<file path="src/rtl/risc16_regfile_port_ctrl_pkg.sv">
// Shared constants, command opcodes and FSM state encodings for the
// RiSC-16 register-file port controller.
package risc16_regfile_port_ctrl_pkg;

  localparam int WORD_LENGTH  = 16;
  localparam int REG_ADDR_LEN = 3;
  localparam int REG_NUM      = 8;

  // One extra bit so the terminal compare on the last register cannot wrap.
  localparam int CNT_LEN = REG_ADDR_LEN + 1;
  localparam logic [CNT_LEN-1:0] CLEAR_LAST = CNT_LEN'(REG_NUM - 1);

  typedef enum logic [1:0] {
    OP_RSVD  = 2'b00,
    OP_WRITE = 2'b01,
    OP_READ  = 2'b10,
    OP_CLEAR = 2'b11
  } op_e;

  typedef enum logic [2:0] {
    ST_IDLE,
    ST_WRITE,
    ST_READ,
    ST_CLEAR,
    ST_RESP
  } state_e;

endpackage

</file>
<file path="src/rtl/risc16_regfile_port_ctrl_if.sv">
// Command and response valid/ready channels of the register-file port
// controller; master is the command issuer, slave is the controller.
interface risc16_regfile_port_ctrl_if;
  import risc16_regfile_port_ctrl_pkg::*;

  logic                    cmd_valid;
  logic                    cmd_ready;
  logic [1:0]              cmd_op;
  logic [REG_ADDR_LEN-1:0] cmd_addr;
  logic [WORD_LENGTH-1:0]  cmd_data;

  logic                    rsp_valid;
  logic                    rsp_ready;
  logic [WORD_LENGTH-1:0]  rsp_data;
  logic [REG_ADDR_LEN-1:0] rsp_addr;
  logic                    rsp_err;

  modport master (
    output cmd_valid, cmd_op, cmd_addr, cmd_data, rsp_ready,
    input  cmd_ready, rsp_valid, rsp_data, rsp_addr, rsp_err
  );

  modport slave (
    input  cmd_valid, cmd_op, cmd_addr, cmd_data, rsp_ready,
    output cmd_ready, rsp_valid, rsp_data, rsp_addr, rsp_err
  );

endinterface

</file>
<file path="src/rtl/risc16_regfile_port_ctrl.sv">
// Command-driven initiator for the RiSC-16 register file read port 1 and
// write port; every output is registered from the next-state logic.
module risc16_regfile_port_ctrl
  import risc16_regfile_port_ctrl_pkg::*;
(
  input  logic                    clk,
  input  logic                    rst,
  risc16_regfile_port_ctrl_if.slave bus,
  output logic                    busy,
  output logic [REG_ADDR_LEN-1:0] rf_addr1,
  input  logic [WORD_LENGTH-1:0]  rf_src1,
  output logic [REG_ADDR_LEN-1:0] rf_addrT,
  output logic [WORD_LENGTH-1:0]  rf_trgt,
  output logic                    rf_wen
);

  state_e                  r_state,    w_state_nxt;
  logic [REG_ADDR_LEN-1:0] r_addr,     w_addr_nxt;
  logic [WORD_LENGTH-1:0]  r_data,     w_data_nxt;
  logic [CNT_LEN-1:0]      r_cnt,      w_cnt_nxt;
  logic                    r_cmdReady, w_cmdReady_nxt;
  logic                    r_busy,     w_busy_nxt;
  logic                    r_rspValid, w_rspValid_nxt;
  logic [WORD_LENGTH-1:0]  r_rspData,  w_rspData_nxt;
  logic [REG_ADDR_LEN-1:0] r_rspAddr,  w_rspAddr_nxt;
  logic                    r_rspErr,   w_rspErr_nxt;
  logic                    r_wen,      w_wen_nxt;
  logic [REG_ADDR_LEN-1:0] r_addrT,    w_addrT_nxt;
  logic [WORD_LENGTH-1:0]  r_trgt,     w_trgt_nxt;
  logic [REG_ADDR_LEN-1:0] r_addr1,    w_addr1_nxt;
  op_e                     w_op;

  assign w_op = op_e'(bus.cmd_op);

  always_comb begin
    w_state_nxt    = r_state;
    w_addr_nxt     = r_addr;
    w_data_nxt     = r_data;
    w_cnt_nxt      = r_cnt;
    w_rspValid_nxt = 1'b0;
    w_rspData_nxt  = r_rspData;
    w_rspAddr_nxt  = r_rspAddr;
    w_rspErr_nxt   = r_rspErr;
    w_wen_nxt      = 1'b0;
    w_addrT_nxt    = '0;
    w_trgt_nxt     = '0;
    w_addr1_nxt    = '0;

    case (r_state)
      ST_IDLE: begin
        if (bus.cmd_valid && r_cmdReady) begin
          w_addr_nxt = bus.cmd_addr;
          w_data_nxt = bus.cmd_data;
          case (w_op)
            OP_WRITE: begin
              w_state_nxt = ST_WRITE;
              // Register 0 is hardwired zero, so its write is never issued.
              if (bus.cmd_addr != '0) begin
                w_wen_nxt   = 1'b1;
                w_addrT_nxt = bus.cmd_addr;
                w_trgt_nxt  = bus.cmd_data;
              end
            end
            OP_READ: begin
              w_state_nxt = ST_READ;
              w_addr1_nxt = bus.cmd_addr;
            end
            OP_CLEAR: begin
              w_state_nxt = ST_CLEAR;
              w_cnt_nxt   = CNT_LEN'(1);
              w_wen_nxt   = 1'b1;
              w_addrT_nxt = REG_ADDR_LEN'(1);
            end
            default: begin
              w_state_nxt    = ST_RESP;
              w_rspValid_nxt = 1'b1;
              w_rspData_nxt  = '0;
              w_rspAddr_nxt  = bus.cmd_addr;
              w_rspErr_nxt   = 1'b1;
            end
          endcase
        end
      end
      ST_WRITE: begin
        w_state_nxt    = ST_RESP;
        w_rspValid_nxt = 1'b1;
        w_rspAddr_nxt  = r_addr;
        w_rspErr_nxt   = (r_addr == '0);
        w_rspData_nxt  = (r_addr == '0) ? '0 : r_data;
      end
      ST_READ: begin
        w_state_nxt    = ST_RESP;
        w_rspValid_nxt = 1'b1;
        w_rspData_nxt  = rf_src1;
        w_rspAddr_nxt  = r_addr;
        w_rspErr_nxt   = 1'b0;
      end
      ST_CLEAR: begin
        if (r_cnt == CLEAR_LAST) begin
          w_state_nxt    = ST_RESP;
          w_rspValid_nxt = 1'b1;
          w_rspData_nxt  = WORD_LENGTH'(REG_NUM - 1);
          w_rspAddr_nxt  = '0;
          w_rspErr_nxt   = 1'b0;
        end else begin
          w_cnt_nxt   = r_cnt + 1'b1;
          w_wen_nxt   = 1'b1;
          w_addrT_nxt = REG_ADDR_LEN'(r_cnt + 1'b1);
        end
      end
      ST_RESP: begin
        if (bus.rsp_ready) w_state_nxt = ST_IDLE;
        else               w_rspValid_nxt = 1'b1;
      end
      default: w_state_nxt = ST_IDLE;
    endcase

    w_cmdReady_nxt = (w_state_nxt == ST_IDLE);
    w_busy_nxt     = (w_state_nxt != ST_IDLE);
  end

  always_ff @(posedge clk or negedge rst) begin
    if (!rst) begin
      r_state    <= ST_IDLE;
      r_addr     <= '0;
      r_data     <= '0;
      r_cnt      <= '0;
      r_cmdReady <= 1'b0;
      r_busy     <= 1'b0;
      r_rspValid <= 1'b0;
      r_rspData  <= '0;
      r_rspAddr  <= '0;
      r_rspErr   <= 1'b0;
      r_wen      <= 1'b0;
      r_addrT    <= '0;
      r_trgt     <= '0;
      r_addr1    <= '0;
    end else begin
      r_state    <= w_state_nxt;
      r_addr     <= w_addr_nxt;
      r_data     <= w_data_nxt;
      r_cnt      <= w_cnt_nxt;
      r_cmdReady <= w_cmdReady_nxt;
      r_busy     <= w_busy_nxt;
      r_rspValid <= w_rspValid_nxt;
      r_rspData  <= w_rspData_nxt;
      r_rspAddr  <= w_rspAddr_nxt;
      r_rspErr   <= w_rspErr_nxt;
      r_wen      <= w_wen_nxt;
      r_addrT    <= w_addrT_nxt;
      r_trgt     <= w_trgt_nxt;
      r_addr1    <= w_addr1_nxt;
    end
  end

  assign bus.cmd_ready = r_cmdReady;
  assign bus.rsp_valid = r_rspValid;
  assign bus.rsp_data  = r_rspData;
  assign bus.rsp_addr  = r_rspAddr;
  assign bus.rsp_err   = r_rspErr;
  assign busy          = r_busy;
  assign rf_wen        = r_wen;
  assign rf_addrT      = r_addrT;
  assign rf_trgt       = r_trgt;
  assign rf_addr1      = r_addr1;

endmodule

</file>
<file path="src/flat_wrapper.sv">
// flat-port wrapper written by rule: the top's interface ports become plain ports
module risc16_regfile_port_ctrl_flat import risc16_regfile_port_ctrl_pkg::*;
  (clk, rst, busy, rf_addr1, rf_src1, rf_addrT, rf_trgt, rf_wen, bus_cmd_valid, bus_cmd_op, bus_cmd_addr, bus_cmd_data, bus_rsp_ready, bus_cmd_ready, bus_rsp_valid, bus_rsp_data, bus_rsp_addr, bus_rsp_err);
  risc16_regfile_port_ctrl_if bus_i ();
  input  logic clk;
  input  logic rst;
  output logic busy;
  output logic [REG_ADDR_LEN-1:0] rf_addr1;
  input  logic [WORD_LENGTH-1:0] rf_src1;
  output logic [REG_ADDR_LEN-1:0] rf_addrT;
  output logic [WORD_LENGTH-1:0] rf_trgt;
  output logic rf_wen;
  input wire logic [$bits(bus_i.cmd_valid)-1:0] bus_cmd_valid;
  input wire logic [$bits(bus_i.cmd_op)-1:0] bus_cmd_op;
  input wire logic [$bits(bus_i.cmd_addr)-1:0] bus_cmd_addr;
  input wire logic [$bits(bus_i.cmd_data)-1:0] bus_cmd_data;
  input wire logic [$bits(bus_i.rsp_ready)-1:0] bus_rsp_ready;
  output wire logic [$bits(bus_i.cmd_ready)-1:0] bus_cmd_ready;
  output wire logic [$bits(bus_i.rsp_valid)-1:0] bus_rsp_valid;
  output wire logic [$bits(bus_i.rsp_data)-1:0] bus_rsp_data;
  output wire logic [$bits(bus_i.rsp_addr)-1:0] bus_rsp_addr;
  output wire logic [$bits(bus_i.rsp_err)-1:0] bus_rsp_err;
  assign bus_i.cmd_valid = bus_cmd_valid;
  assign bus_i.cmd_op = bus_cmd_op;
  assign bus_i.cmd_addr = bus_cmd_addr;
  assign bus_i.cmd_data = bus_cmd_data;
  assign bus_i.rsp_ready = bus_rsp_ready;
  assign bus_cmd_ready = bus_i.cmd_ready;
  assign bus_rsp_valid = bus_i.rsp_valid;
  assign bus_rsp_data = bus_i.rsp_data;
  assign bus_rsp_addr = bus_i.rsp_addr;
  assign bus_rsp_err = bus_i.rsp_err;
  risc16_regfile_port_ctrl u_core (.clk(clk), .rst(rst), .bus(bus_i), .busy(busy), .rf_addr1(rf_addr1), .rf_src1(rf_src1), .rf_addrT(rf_addrT), .rf_trgt(rf_trgt), .rf_wen(rf_wen));
endmodule
</file>
<file path="config.mk">
export PLATFORM = ihp-sg13g2
export DESIGN_NAME = risc16_regfile_port_ctrl_flat
export DESIGN_NICKNAME = d
export VERILOG_FILES = /design/src/rtl/risc16_regfile_port_ctrl_pkg.sv /design/src/rtl/risc16_regfile_port_ctrl_if.sv /design/src/rtl/risc16_regfile_port_ctrl.sv /design/src/flat_wrapper.sv
export SDC_FILE = /design/constraint.sdc
export NUM_CORES = 1
export LEC_CHECK = 0
export ABC_AREA = 1
export BUFFER_PORTS_ARGS = -buffer_cell sg13g2_buf_2
export CAP_MARGIN = 20
export CORE_MARGIN = 20
export CORE_UTILIZATION = 53
export CTS_CLUSTER_SIZE = 5
export DETAILED_ROUTE_END_ITERATION = 10
export PLACE_DENSITY = 0.83
export SLEW_MARGIN = 10
export SYNTH_ARGS = -nofsm -noshare
export SYNTH_HDL_FRONTEND = slang
export SYNTH_SLANG_ARGS = --single-unit
</file>
<file path="constraint.sdc">
create_clock -name clk -period 1.3 [get_ports clk]
set_input_delay 0 -clock clk [delete_from_list [all_inputs] [get_ports clk]]
set_output_delay 0 -clock clk [all_outputs]
set_load 0.1 [all_outputs]
</file>
Yosys cells after proc, flatten, opt, wreduce, memory -nomap -nowiden:

Cells that the tools add are included.

* eq/ne operators: 13
* mux-type cells: 44
* add/subtract/negate cells: 1
* reductions and logical operators: 15

Operator list (number)
* 2-to-1 mux 16 bit: 8
* one-hot mux 16 bit (4 select lines): 1
* 2-to-1 mux 3 bit: 12
* one-hot mux 3 bit (3 select lines): 2
* 2-to-1 mux 4 bit: 3
* one-hot mux 3 bit (2 select lines): 2
* one-hot mux 3 bit (4 select lines): 1
* AND reduction 4 bit: 3
* 2-to-1 mux 1 bit: 10
* zero test 3 bit: 3
* nonzero test 3 bit: 3
* one-hot mux 1 bit (4 select lines): 2
* one-hot mux 4 bit (2 select lines): 1
* == test 3 x 2 -> 1 bit (second input constant): 2
* inequality test 2 x 1 -> 1 bit (second input constant): 3
* adder 4 x 1 -> 4 bit (second input constant): 1
* == test 2 bit (second input constant): 2
* == test 4 x 3 -> 1 bit (second input constant): 1
* inequality test 2 bit (second input constant): 2
* one-hot mux 1 bit (2 select lines): 2
* nonzero test 4 bit: 1
* == test 3 x 1 -> 1 bit (second input constant): 1
* == test 3 bit (second input constant): 1
* OR reduction 3 bit: 1
* 5 further kinds: 5

* register bits: 72
* word-level logic and storage cells: 87
* bits of input ports: 41
* output and inout bits: 46

Logic depth before layout (Yosys ltp):

Gate-level depths: netlist of the first run.

* word-level depth: 5
* depth in mapped cells: 9

Worst setup path before layout of the first run:

Ideal clock, no wire load.

* kind: flip-flop to flip-flop
* from: register u_core.r_cmdReady, in the netlist u_core.bus.cmd_ready
* to: register u_core.r_rspData[10], in the netlist u_core.bus.rsp_data[10]
* cell stages (with the launch flop): 9
* setup slack: 0.065 ns
* arrival time: 1.113 ns
* buffers on the path: 1
* period minus slack after synthesis: 1.235 ns
* cell sequence: dfrbpq_1 nand2_2 inv_2 nand2_2 nand2_1 nand2_1 nor2_2 buf_8 o21ai_1

* word-level cells in the longest chain between the ends: 3

RTL lines
* from (decl): line risc16_regfile_port_ctrl.sv:21 `logic r_cmdReady, w_cmdReady_nxt;`
* from (signal assigned): line risc16_regfile_port_ctrl.sv:143 `r_cmdReady <= w_cmdReady_nxt;`
* logical AND 1 bit: line risc16_regfile_port_ctrl.sv:51 `if (bus.cmd_valid && r_cmdReady) begin`
* inequality test 2 x 1 -> 1 bit (no source line)
* AND reduction 4 bit (no source line)
* to (signal assigned): line risc16_regfile_port_ctrl.sv:146 `r_rspData <= w_rspData_nxt;`
* to (decl): line risc16_regfile_port_ctrl.sv:24 `logic [WORD_LENGTH-1:0] r_rspData, w_rspData_nxt;`

Every way passes these cells.
A chain may end at the register's enable or synchronous reset.

Final worst setup path of the first run:

* from: register u_core.r_state[1]
* to: register u_core.r_rspData[13], in the netlist u_core.bus.rsp_data[13]

* word-level cells in the longest chain between the ends: 3

RTL lines
* from (decl): line risc16_regfile_port_ctrl.sv:17 `state_e r_state, w_state_nxt;`
* from (signal assigned): line risc16_regfile_port_ctrl.sv:139 `r_state <= w_state_nxt;`
* == test 3 x 2 -> 1 bit, or another cell as far along: line risc16_regfile_port_ctrl.sv:49 `case (r_state)`
* inequality test 2 x 1 -> 1 bit (no source line), or another cell as far along
* AND reduction 4 bit (no source line)

Parallel ways exist; a longest one is shown, timed or not.

==> results of run 1 <==
## critical path, cell delays in order (launching register included)
cell and delay [ns]:
dfrbpq_1 0.22, inv_1 0.06, nor2_1 0.17, nand2_1 0.12
inv_1 0.15, buf_1 0.17, a21oi_1 0.09, o21ai_1 0.05
## timing repair
action,CTS,global route
setup buffers,0,0
gates resized for setup,0,0
hold buffers,40,0
hold endpoints to repair,65,0
## worst paths after layout
path	startpoint	to	slack [ns]	cells past startpoint
worst max register to register	u_core.r_state[1]	u_core.bus.rsp_data[13]	0.12	7
max in group asynchronous	rst	u_core.rf_trgt[5]	0.59	4
worst min-delay path	bus_rsp_ready	u_core.bus.rsp_valid	0.02	5
min in group asynchronous	rst	u_core.r_addr[2]	0.27	2
worst min register to register	u_core.bus.rsp_data[2]	u_core.bus.rsp_data[2]	0.30	2
worst max-delay path	u_core.r_state[1]	u_core.bus.rsp_data[13]	0.12	7
## registers in the layout, indices dropped and copies added, names as in the netlist, 3 cells and up
register             cells
u_core.r_addr            3
u_core.rf_addr1          3
u_core.bus.rsp_addr      3
u_core.rf_addrT          3
u_core.r_data           16
u_core.rf_trgt          16
u_core.r_cnt             4
u_core.bus.rsp_data     16
## kinds of logic after synthesis
| kind of cell | share of synthesized area [%] |
|---|---|
| AND/OR/NAND/NOR | 18.5 |
| flip-flops | 63.0 |
| buffers and inverters | 7.46 |
| AO/OA/AOI/OAI | 11.1 |
## metal layers
| metal | part of all wire [%] | wire length, µm | GRT usage (%) |
|---|---|---|---|
| Metal2 | 55 | 6480 | 21.2 |
| Metal3 | 42 | 4850 | 11.6 |
| Metal4 | 3.0 | 356 | 0.282 |
| Metal5 | 0 | 0 | 0 |
## cell type report
type,count,area (µm²)
fill,402,2510
sequential,71,3480
inverter,49,281
clock inverter,9,49.0
multi-input combinational,196,1630
clock buffer,17,392
timing repair buffer,156,1660
## through the flow
step | setup slack, ns | cells | hold slack [ns] | power, mW | area (µm²)
after floorplan | 0.0645 | 324 | 0.0970 | 5.98 | 5520
after global routing | 0.0236 | 498 | 0.0136 | 8.45 | 7500
final | 0.123 | 498 | 0.0204 | 8.13 | 7500
after detailed placement | 0.156 | 432 | 0.175 | 6.55 | 6400
after CTS | 0.136 | 498 | 0.0000263 | 8.17 | 7500
after global placement | 0.199 | 432 | 0.174 | 6.50 | 6400
## cell usage after synthesis, types with 2 or more instances
cell / count / share of area (%)
nor2_2: 5 / 0.99
inv_4: 2 / 0.39
nor3_1: 3 / 0.49
inv_2: 2 / 0.26
nand2_1: 58 / 7.6
a21oi_1: 18 / 3.0
nand3_1: 9 / 1.5
o21ai_1: 48 / 7.9
buf_8: 3 / 1.3
nand3b_1: 2 / 0.46
inv_1: 45 / 4.4
nor2_1: 40 / 5.3
buf_4: 3 / 0.79
dfrbpq_1: 71 / 63
nor2b_1: 3 / 0.49
nand2_2: 7 / 1.4
## power by group
group / switching [mW] / total (mW) / internal, mW
combinational: 1.89 / 2.52 / 0.625
sequential: 0.195 / 4.08 / 3.89
clock: 0.590 / 1.54 / 0.946
==> summary.txt, run 1 <==
Timing
  • Min cycle time layout: 1.18 ns
  • Setup TNS: 0 ns
  • Clock skew: 0.00357 ns
  • Max-fanout violation count: 1
  • Max Fclk: 850 MHz
  • Max-slew violations: 0
  • Hold Violations, Final: 0
  • Tightest Pin Transition: 0.228 ns
  • Slew HR: 90.9%
  • Final worst-path cycle share: 90.5%
  • Setup Viol. Count Final: 0
  • RSZ-0062 raised after global routing: false

CTS
  • CTS Sinks: 71
  • Clock root buffer: buf_4
  • TritonCTS clock tree: done
  • Maximum clock path buffer count: 2
  • Clock transition at path regs: 0.03 ns
  • CTS H-tree depth: 4
  • Clock latency on the worst-skew pair: 0.33 ns
  • Total CTS buffers: 17

Yosys
  • Synthesized flop and latch total: 71
  • Synth Cell Area: 5520 µm²
  • Post-Synthesis Cells: 324
  • Synth Flop Type: dfrbpq_1
  • Syn avg cell area: 17.0 µm²
  • Synth warn: 1
  • Sequential area share after synthesis: 63.0%
  • Netlist cell types: 21
  • Mapped Nets: 365

Run
  • Max-cap violations: 0

Power
  • Leakage power: 222 nW
  • Power Dens Cells: 1090 nW/µm²
  • Max VDD drop: 0.0159 V

Die
  • IO Pins: 87
  • Die Y-Extent: 142 µm
  • Die ar.: 20,200 µm²
  • Initial core utilization: 55.2%
  • Die extent in x: 142 µm
  • Core area: 10,000 µm²
  • Row count: 26
  • N_taps: 0

Final layout
  • Final net count: 532
  • N_diodes: 0
  • Share of cells above drive strength 1: 24.5%
  • Most common cell after layout, fill and taps aside: buf_2
  • Most frequent cells in the layout: buf_2, dfrbpq_1, nand2_1, inv_1, o21ai_1
  • Synthesis-to-layout area growth: 35.7%
  • Fin util: 74.9%

Worst setup path
  • Worst EP arrival: 1.37 ns
  • Critical path capture point type: flip-flop
  • Critical Path RT: 1.49 ns
  • CP max FO: 8
  • Crit Path Category: reg -> reg
  • CP Launch Type: flip-flop

Drt
  • Routed via count: 2,658
  • Routed WL per cell: 23.5 µm
  • Iter 0 DRT Violations: 122
  • Routed Antenna Nets: 0
  • Via density: 5.34
  • TritonRoute pass-1 iters: 4
  • Final WL: 11.7 mm
  • Detailed-route DRC error count: 0

Place
  • GP Congestion: 0.516
  • Post-DP HPWL: 8.85 mm
  • Port Buf Inserts: 86

Outcome
  • Outcome: complete, but fails checks
  • Failing checks: fanout limit

Worst hold path
  • Hold Path Class: in -> reg

Global route
  • First-pass GRT wire length: 17.4 mm
  • Vias in the first global route: 2,648
  • GRT Total Usage: 7.97%
  • GRT Residual Overflow: 0
  • Largest net degree at the start of global routing: 17
  • Antenna violations before repair: 0
Note: power is estimated with default switching activity, not from simulation.
==> run 2, diff against run 1 <==
- CORE_ASPECT_RATIO: unset -> 0.7
==> summary.txt, run 2 (synthesis results as in run 1) <==
Outcome
  • Outcome: complete, but fails checks
  • Failing checks: fanout limit

Final layout
  • Synthesis-to-layout area growth: 35.2%
  • Final net count: 531
  • Most frequent cells in the layout: buf_2, dfrbpq_1, nand2_1, inv_1, o21ai_1
  • Share of cells above drive strength 1: 24.7%
  • Most common cell after layout, fill and taps aside: buf_2
  • Fin util: 77.5%
  • N_diodes: 0

Worst setup path
  • Crit path launch: u_core.r_cnt[0]
  • Crit path to: u_core.bus.rsp_addr[2]
  • Critical Path Stages: 7
  • CP cell instances: nand2_1, nor2_1, nand2_1, nand2_2, nand2_2, buf_1, o21ai_1
  • Critical path capture point type: flip-flop
  • Worst EP arrival: 1.41 ns
  • Buf/Inv on CP: 1
  • Worst R2R End: u_core.bus.rsp_addr[2]
  • Flop2flop setup slack: 0.09 ns
  • CP max FO: 8
  • Crit path max-delay family: simple AND/OR/NAND/NOR gates
  • CP Launch Type: flip-flop
  • Crit Reg-Reg Startpoint: u_core.r_cnt[0]
  • Max incr delay on CP: 0.25 ns
  • Crit Path Category: reg -> reg
  • Slowest cell on the critical path: dfrbpq_1
  • Critical Path RT: 1.50 ns
  • Worst R2R Path Depth: 7

Timing
  • Final worst-path cycle share: 93.4%
  • Hold Violations, Final: 0
  • Max-fanout violation count: 1
  • Setup Viol. Count Final: 0
  • Tightest Pin Transition: 0.229 ns
  • Setup TNS: 0 ns
  • Max Fclk: 824 MHz
  • Min cycle time layout: 1.21 ns
  • RSZ-0062 raised after global routing: false
  • Max-slew violations: 0
  • Slew HR: 90.9%
  • Clock skew: 0.00522 ns

Power
  • Max VDD drop: 0.0131 V
  • Leakage power: 197 nW
  • Power Dens Cells: 1100 nW/µm²

Die
  • Die Y-Extent: 125 µm
  • Initial core utilization: 57.3%
  • Die extent in x: 162 µm
  • IO Pins: 87
  • Die ar.: 20,300 µm²
  • Row count: 21
  • Core area: 9640 µm²
  • N_taps: 0

Drt
  • Routed WL per cell: 27.0 µm
  • Routed Antenna Nets: 0
  • Routed via count: 2,899
  • Detailed-route DRC error count: 0
  • Via density: 5.83
  • Iter 0 DRT Violations: 195
  • Final WL: 13.4 mm
  • TritonRoute pass-1 iters: 4

Place
  • GP Congestion: 0.513
  • Port Buf Inserts: 86
  • Post-DP HPWL: 9.18 mm

Global route
  • Routing usage on Metal2: 24.0%
  • Grt Metal3 use: 13.4%
  • First-pass GRT wire length: 20.3 mm
  • Largest net degree at the start of global routing: 17
  • Antenna violations before repair: 0
  • Metal4 usage: 0.518%
  • Vias in the first global route: 2,860
  • GRT Total Usage: 9.13%
  • GRT Residual Overflow: 0
  • Layer with the highest usage: Metal2

Run
  • Max-cap violations: 0

CTS
  • Clock root buffer: buf_4
  • TritonCTS clock tree: done
  • CTS Sinks: 71
  • CTS H-tree depth: 4
  • Clock latency on the worst-skew pair: 0.33 ns
  • Total CTS buffers: 17
  • Clock transition at path regs: 0.03 ns
  • Maximum clock path buffer count: 2
  • Post-CTS setup buffers: 0

Worst hold path
  • Hold Path Class: in -> reg
[run 2: area by class of cell]
cell class                 instances  area [µm²]
timing repair buffer             155        1630
inverter                          49         281
sequential                        71        3480
clock inverter                     9        49.0
fill                             387        2170
multi-input combinational        196        1630
clock buffer                      17         392
[run 2: metrics by stage]
step / setup slack, ns / instances / power (mW) / hold slack, ns / instance area (µm²)
6_report: 0.0862 / 497 / 8.22 / 0.00932 / 7470
3_3_place_gp: 0.236 / 433 / 6.51 / 0.170 / 6400
4_1_cts: 0.124 / 497 / 8.17 / 0.00664 / 7460
2_1_floorplan: 0.0645 / 324 / 5.98 / 0.0970 / 5520
5_1_grt: 0.00579 / 497 / 8.55 / 0.00708 / 7470
3_5_place_dp: 0.148 / 433 / 6.57 / 0.171 / 6400
[run 2: worst min path at each step]
stage	from	to	slack, ns	depth (start not counted)
global placement	bus_cmd_data[4]	u_core.rf_trgt[4]	0.17	3
global route	rf_src1[1]	u_core.bus.rsp_data[1]	0.007	5
detailed placement	bus_cmd_data[10]	u_core.rf_trgt[10]	0.17	3
finish	rf_src1[2]	u_core.bus.rsp_data[2]	0.009	5
CTS	rf_src1[1]	u_core.bus.rsp_data[1]	0.007	5
floorplan	rst	u_core.bus.cmd_ready	0.1	0
[run 2: routing by layer]
layer   routed length (µm)  vias up  part of all wire (%)
Metal4                1020        5                   7.6
Metal5                  20        -                  0.15
Metal3                5580      143                    42
Metal1                   -     1419                     -
Metal2                6780     1332                    51
[run 2: power breakdown]
part	internal [mW]	switching, mW
combinational	0.623	1.96
clock	0.946	0.601
sequential	3.88	0.208
[run 2: repair_timing]
item,4_1_cts,5_1_grt
endpoints found under the setup margin,0,2
hold endpoints to repair,62,0
resized for setup,0,2
hold buffers,38,0
[run 2: tightest hold or removal path, stage by stage]
cell and delay [ns]:
buf_2 0.06, o21ai_1 0.06, o21ai_1 0.07, nand2_1 0.06, nand2_1 0.03
